<file path="src/rtl/multimode_ff_pkg.sv">
// Shared mode encodings and the single-bit next-state rule for the multimode flip-flop bank.
package multimode_ff_pkg;

   localparam logic [1:0] MODE_JK = 2'b00;
   localparam logic [1:0] MODE_D  = 2'b01;
   localparam logic [1:0] MODE_T  = 2'b10;
   localparam logic [1:0] MODE_SR = 2'b11;

   typedef struct packed {
      logic q;
      logic illegal;
   } bit_nxt_t;

   // Next value of one bit. The illegal flag is raised only for S=R=1 in SR mode,
   // and in that case the bit holds.
   function automatic bit_nxt_t next_bit(input logic [1:0] mode,
                                         input logic       q,
                                         input logic       a,
                                         input logic       b);
      bit_nxt_t r;
      r.q       = q;
      r.illegal = 1'b0;
      case (mode)
         MODE_JK: begin
            case ({a, b})
               2'b01:   r.q = 1'b0;
               2'b10:   r.q = 1'b1;
               2'b11:   r.q = ~q;
               default: r.q = q;
            endcase
         end
         MODE_D:  r.q = a;
         MODE_T:  r.q = a ? ~q : q;
         default: begin
            case ({a, b})
               2'b10:   r.q = 1'b1;
               2'b01:   r.q = 1'b0;
               2'b11:   r.illegal = 1'b1;
               default: r.q = q;
            endcase
         end
      endcase
      return r;
   endfunction

endpackage

</file>
<file path="src/rtl/multimode_ff_bank_ff_cell.sv">
// One bit of the bank: combinational mode-dependent next state plus illegal-SR flag.
module ff_cell
   import multimode_ff_pkg::*;
(
   input  logic [1:0] mode,
   input  logic       q,
   input  logic       a,
   input  logic       b,
   output logic       q_nxt,
   output logic       illegal
);

   bit_nxt_t nxt;

   // Evaluate the shared next-state rule for this bit.
   always_comb begin
      nxt     = next_bit(mode, q, a, b);
      q_nxt   = nxt.q;
      illegal = nxt.illegal;
   end

endmodule

</file>
<file path="src/rtl/multimode_ff_bank.sv">
// Bank of WIDTH flip-flops sharing one run-time mode (JK/D/T/SR), with enable,
// synchronous clear, parallel load, change pulses, sticky SR error and a
// saturating change counter. All outputs are registered.
module multimode_ff_bank
   import multimode_ff_pkg::*;
#(
   parameter int                 WIDTH     = 8,
   parameter logic [WIDTH-1:0]   RESET_VAL = '0,
   parameter int                 CNT_W     = 8
)(
   input  logic             clk,
   input  logic             reset,
   input  logic [1:0]       mode,
   input  logic             en,
   input  logic             sclr,
   input  logic             load,
   input  logic [WIDTH-1:0] ld_data,
   input  logic [WIDTH-1:0] a,
   input  logic [WIDTH-1:0] b,
   input  logic             err_clr,
   output logic [WIDTH-1:0] q,
   output logic [WIDTH-1:0] changed,
   output logic             err_sr,
   output logic [CNT_W-1:0] chg_cnt
);

   localparam logic [CNT_W-1:0] CNT_MAX = '1;

   logic [WIDTH-1:0] q_upd;
   logic [WIDTH-1:0] bit_ill;
   logic [WIDTH-1:0] q_nxt;
   logic             err_set;
   logic             q_flip;

   for (genvar g = 0; g < WIDTH; g++) begin : g_cell
      ff_cell u_cell (
         .mode    (mode),
         .q       (q[g]),
         .a       (a[g]),
         .b       (b[g]),
         .q_nxt   (q_upd[g]),
         .illegal (bit_ill[g])
      );
   end

   // Priority select of the next q: sclr, then load, then mode update, else hold.
   always_comb begin
      q_nxt = q;
      if (sclr)
         q_nxt = RESET_VAL;
      else if (load)
         q_nxt = ld_data;
      else if (en)
         q_nxt = q_upd;
   end

   // Error is only meaningful when the SR update is actually applied.
   always_comb begin
      err_set = en && !sclr && !load && (mode == MODE_SR) && (|bit_ill);
      q_flip  = (q_nxt != q);
   end

   // State, change pulses, sticky error and saturating event counter.
   always_ff @(posedge clk or negedge reset) begin
      if (!reset) begin
         q       <= RESET_VAL;
         changed <= '0;
         err_sr  <= 1'b0;
         chg_cnt <= '0;
      end else begin
         q       <= q_nxt;
         changed <= q_nxt ^ q;
         if (err_set)
            err_sr <= 1'b1;
         else if (err_clr)
            err_sr <= 1'b0;
         if (sclr)
            chg_cnt <= '0;
         else if (q_flip && (chg_cnt != CNT_MAX))
            chg_cnt <= chg_cnt + CNT_W'(1);
      end
   end

endmodule

</file>
<file path="config.mk">
export PLATFORM = asap7
export DESIGN_NAME = multimode_ff_bank
export DESIGN_NICKNAME = d
export VERILOG_FILES = /design/src/rtl/multimode_ff_pkg.sv /design/src/rtl/multimode_ff_bank_ff_cell.sv /design/src/rtl/multimode_ff_bank.sv
export SDC_FILE = /design/constraint.sdc
export NUM_CORES = 1
export LEC_CHECK = 0
export ABC_CLOCK_PERIOD_IN_PS = 1030
export BUFFER_PORTS_ARGS = -buffer_cell BUFx2_ASAP7_75t_R
export CAP_MARGIN = 20
export CORE_MARGIN = 1
export CORE_UTILIZATION = 60
export CORNER = TC
export CTS_BUF_LIST = BUFx8_ASAP7_75t_R
export CTS_CLUSTER_SIZE = 14
export DETAILED_ROUTE_END_ITERATION = 6
export PLACE_DENSITY = 0.88
export SKIP_CTS_REPAIR_TIMING = 1
export SYNTH_ARGS = -nofsm -noshare
export SYNTH_HDL_FRONTEND = slang
export SYNTH_SLANG_ARGS = --single-unit
</file>
<file path="constraint.sdc">
# times in ps, capacitances in fF
create_clock -name clk -period 1030 [get_ports clk]
set_input_delay 206 -clock clk [delete_from_list [all_inputs] [get_ports clk]]
set_output_delay 206 -clock clk [all_outputs]
set_load 10 [all_outputs]
</file>
==> results.cfg, run 1 <==
[layout]
fin_nets = 360
multi_input_area_um2 = 17.8
finalNonFillerCells = 379
fillCellCount = 308
register_area_um2 = 9.48
drive_gt1_share_pct = 36.4
fin_util_pct = 72.2
stdcell_area_um2 = 36.9
antennaDiodeCount = 0
area_growth_pct = 13.5

[sta]
holdWs_ps = 69.9
relSlewSlack_pct = 65.8
final.setup.tns_ps = 0
worst_pin_slew_ps = 110
hold_violations = 0
finalMaxSlewViolations = 0
setup_viol = 0
period_share_pct = 51.7
fmax_mhz = 1880
worst_clock_skew_ps = 1.98
rsz0062_at_grt = no
post-route-min-period_ps = 532

[floorplanning]
die_w_um = 9.36
die_h_um = 9.36
rows = 26
dieArea_um2 = 87.7
io_pins = 57
core-area_um2 = 51.2
start_util_pct = 63.6

[outcome]
status = finished clean

[setup_path]
worstSetupPathType = in2reg
crit_fanout = 18
cp-end-kind = flop
worstPathArrival_ps = 562
critPathLaunchType = input port
worstPathRequired_ps = 1060

[placed_design]
dp.cells = 375
place_hpwl_um = 490
placed_area_um2 = 36.3
place_congestion = 0.532
portBuffers = 56

[route]
topRoutingLayerUsed = M5
drt_first_pass_iters = 3
totalWireLength_um = 634
drt_iter0_markers = 59
wl_m2_um = 212
dr_wl_m4_um = 87
detail-route-antenna-nets = 0
drt-vias-per-instance = 6.85
drc = 0
wl_m3_um = 306
vias = 2596
avgRoutedWirePerCell_um = 1.67

[pwr]
pwr-share-comb_pct = 42.1
p_sw_share_pct = 43.3
ir_worst_vdd_v = 0.000691
p_switching_mw = 0.0340
p_leak_nw = 25.9
power_density_mw_per_mm2 = 2130
power_frac_seq_pct = 31.4
intPower_mw = 0.0445
pwr-share-clk_pct = 26.5

[yosys]
syn_area_um2 = 32.5
yosysTopAreaCellShare_pct = 29.1
postSynthCellCount = 271
yosys_warnings = 1
seq_area_frac_synth_pct = 29.1
ys_ff_latch = 25
yosys-top-cells-area = DFFASRHQNx1 29%, OA211x2 7.9%, NAND2x1 7.3%
async_reset_ff_share_pct = 100
synth.largest_area_cell = DFFASRHQNx1
synth_common_cells = 41 x INVx1, 27 x NAND2x1, 25 x DFFASRHQNx1
synth_ff_type = DFFASRHQNx1
synth_area_per_cell_um2 = 0.120
post_synth_num_cell_types = 35
yosysMostFrequentCell = INVx1

[grt]
grt_pass1_wl_um = 1020
grt_max_degree = 27
grt_overflow = 0
grt_use_total_pct = 8.89
grt_pass1_vias = 2339

[clock_network]
cts_tree = built
cts_root_buf = BUFx8
cts.clk_slew.worst_paths_ps = 19
h-tree-depth = 1
numCtsBuffers = 3
cts_sinks = 25
clockBufferDepth = 2
clock_latency_ps = 47

[flow_run]
maxCapViolations = 0

[hold_path]
hp-class = reg2reg
path summary, 6_finish.rpt:
| path | startpoint | end | slack [ps] | cells after the start |
|---|---|---|---|---|
| worst max-delay path | sclr | chg_cnt[1] | 498 | 10 |
| worst min-delay path | err_sr | err_sr | 70 | 2 |
| worst max register to register | q[4] | chg_cnt[1] | 639 | 9 |
| worst min register to register | err_sr | err_sr | 70 | 2 |
| max in group asynchronous | reset | q[6] | 832 | 1 |
| min in group asynchronous | reset | chg_cnt[7] | 172 | 1 |
routing by layer:
| metal | up-vias | track usage [%] |
|---|---|---|
| M1 | 1013 | - |
| M2 | 1336 | 20.3 |
| M3 | 216 | 17.8 |
| M4 | 31 | 2.48 |
| M5 | 0 | 2.69 |
| M6 | 0 | 0 |
| M7 | - | 0 |
layout make-up:
type | instances | share of cell area [%]
tap | 52 | 4.10
clock inverter | 1 | 0.316
clock buffer | 3 | 1.42
sequential | 25 | 25.7
timing repair buffer | 56 | 11.0
inverter | 49 | 6.20
multi-input combinational | 168 | 48.3
tie | 25 | 2.96
registers in the layout, indices dropped and copies added, names as in the netlist:
name and flops:
changed 8, chg_cnt 8, err_sr 1, q 8
cells by family after synthesis:
kind of cell	after synthesis	synth area share [%]
other	1	0.134
AND/OR/NAND/NOR	100	29.0
XOR/XNOR	3	1.57
buffers and inverters	77	15.9
flip-flops	25	29.1
AO/OA/AOI/OAI	65	24.2
worst max-delay path, cell delays in order:
cell	delay, ps
BUFx2	48
OR2x2	52
AOI211x1	15
OA31x2	33
OR3x2	38
XNOR2x1	23
OR4x2	53
NOR2x2	32
OR2x2	31
AND3x2	27
layout by cell type, fill, tap and decap left out, drive strengths merged, types with 5 or more instances in the layout:
cell type,synthesis,final
OA21,15,15
AOI211,7,7
TIEHI,1,25
OAI21,5,5
OR4,19,19
INV,49,50
AO22,5,5
AOI21,7,7
OR2,5,5
BUF,28,59
NAND2,27,27
OA211,22,22
OR3,12,12
DFFASRHQN,25,25
AND4,9,9
AND3,19,19
power groups by stage:
stage	logic [mW]	registers (mW)	clock network, mW
floorplan	0.0287	0.0249	0
global placement	0.0328	0.0252	0
detailed placement	0.0330	0.0252	0
CTS	0.0331	0.0247	0.0212
global route	0.0343	0.0248	0.0220
finish	0.0330	0.0247	0.0208
stage by stage:
step | power [mW] | setup slack (ps)
after floorplan | 0.0536 | 488
after global placement | 0.0579 | 452
after detailed placement | 0.0582 | 447
after CTS | 0.0789 | 500
after global routing | 0.0811 | 491
final | 0.0786 | 498
(Power assumes the default switching activity.)
==> inputs of run 2 (changes only) <==
Settings changed: ABC_CLOCK_PERIOD_IN_PS 1030 to 455, CORE_UTILIZATION 60 to 51, PLACE_DENSITY 0.88 to 0.8.
Clock period 1030 ps to 455 ps, I/O delays scaled along.
==> run 2 against run 1 <==
Compared with the run above:
- non-clock buffer count increased by 7
- power is 120% higher
- sequential share of layout area decreased by 0.53 points
- clock power is 110% higher
- largest cell class unchanged
- die area up 14%
- via count rose by 0.77%
- utilization shrank 12 points
- sequential power increased by 130%
- setup slack worse by 450 ps
- worst hold slack got worse by 13 ps
==> results.cfg, run 2 (synthesis gave the netlist of run 1 again) <==
[outcome]
status = finished clean

[floorplanning]
die_h_um = 9.99
die_w_um = 9.99
start_util_pct = 52.4
core-area_um2 = 62.2
dieArea_um2 = 99.8
io_pins = 57
rows = 29

[route]
drt-vias-per-instance = 6.67
drc = 0
totalWireLength_um = 644
avgRoutedWirePerCell_um = 1.64
vias = 2616
drt_first_pass_iters = 3
detail-route-antenna-nets = 0
drt_iter0_markers = 71

[pwr]
p_leak_nw = 26.7
power_density_mw_per_mm2 = 4670
ir_worst_vdd_v = 0.00182

[placed_design]
place_hpwl_um = 511
portBuffers = 56
place_congestion = 0.564
dp.cells = 388
pre_cts_slack_ps = 5.04

[clock_network]
h-tree-depth = 1
clock_latency_ps = 47
cts_root_buf = BUFx8
cts.clk_slew.worst_paths_ps = 19
numCtsBuffers = 3
clockBufferDepth = 2
cts_sinks = 25
cts_tree = built

[setup_path]
worstPathArrival_ps = 433
crit_fanout = 19
cp-end-kind = flop
critPathLaunchType = input port
worstPathRequired_ps = 484
worstSetupPathType = in2reg

[sta]
finalMaxSlewViolations = 0
final.setup.tns_ps = 0
rsz0062_at_grt = no
setup_slack_ps = 51.3
worst_clock_skew_ps = 3.20
holdWs_ps = 57.1
worst_pin_slew_ps = 116
setup_viol = 0
fmax_mhz = 2480
period_share_pct = 88.7
hold_violations = 0
relSlewSlack_pct = 63.8
post-route-min-period_ps = 404

[layout]
finalNonFillerCells = 392
fin_nets = 367
fillCellCount = 363
final_common_cell = BUFx2
area_growth_pct = 15.9
drive_gt1_share_pct = 37.4
register_area_um2 = 9.48
multi_input_area_um2 = 17.8
antennaDiodeCount = 0
reg.largest.list = changed: 8 flops, chg_cnt: 8 flops, q: 8 flops
layout_common_cells = 56 x BUFx2, 42 x INVx1, 27 x NAND2x1

[grt]
grt_use_total_pct = 7.96
grt_max_degree = 27
grt_pass1_wl_um = 1050
grt_overflow = 0
grt_pass1_vias = 2411

[hold_path]
hp-class = in2async

[flow_run]
maxCapViolations = 0
run 2: cell types whose count changed in the layout (fill, tap and decap cells not counted):
cell | before | now
BUFx3 | 0 | 6
BUFx6f | 0 | 1
INVx6 | 1 | 0
INVx1 | 41 | 42
run 2: worst max-delay path: stages:
cell and delay (ps):
BUFx2 39, INVx2 31, OA211x2 47, OA31x2 24, OR3x2 38, XNOR2x1 24
OR4x2 53, NOR2x2 26, OR2x2 28, AND3x2 26
run 2: worst paths after layout:
check                         from         end  slack (ps)  cells after the start
max in group asynchronous    reset  changed[6]         370                      1
min in group clk           err_clr      err_sr          67                      3
max reg2reg                   q[4]  chg_cnt[1]          69                      9
max                        mode[0]  chg_cnt[1]          51                     10
min                          reset        q[3]          57                      1
min reg2reg                 err_sr      err_sr          69                      2
run 2: stage by stage:
step	total power, mW	area, um2	utilization, %
after floorplan	0.121	33.6	-
after global placement	0.133	37.1	59.8
after detailed placement	0.133	37.1	59.8
after CTS	0.176	37.7	60.7
after global routing	0.181	37.7	60.7
final	0.176	37.7	60.7
run 2: layer usage:
metal	share of wire [%]	global-route usage, %	wire length (um)
M2	35	17.1	224
M3	48	16.2	306
M4	13	3.00	83
M5	4.5	2.44	29
M6	0	0	0
M7	0	0	0
run 2: layout make-up:
cell class,instances,share of cell area [%]
sequential,25,25.1
timing repair buffer,63,12.6
clock buffer,3,1.39
tap,58,4.48
tie,25,2.90
clock inverter,1,0.116
inverter,49,6.07
multi-input combinational,168,47.3
run 2: power breakdown:
group          switching, mW  leakage (nW)  total (mW)  internal [mW]
combinational         0.0493          22.1      0.0765         0.0272
sequential           0.00516          3.91      0.0558         0.0507
clock                 0.0206         0.742      0.0436         0.0230
total                 0.0751          26.7       0.176          0.101
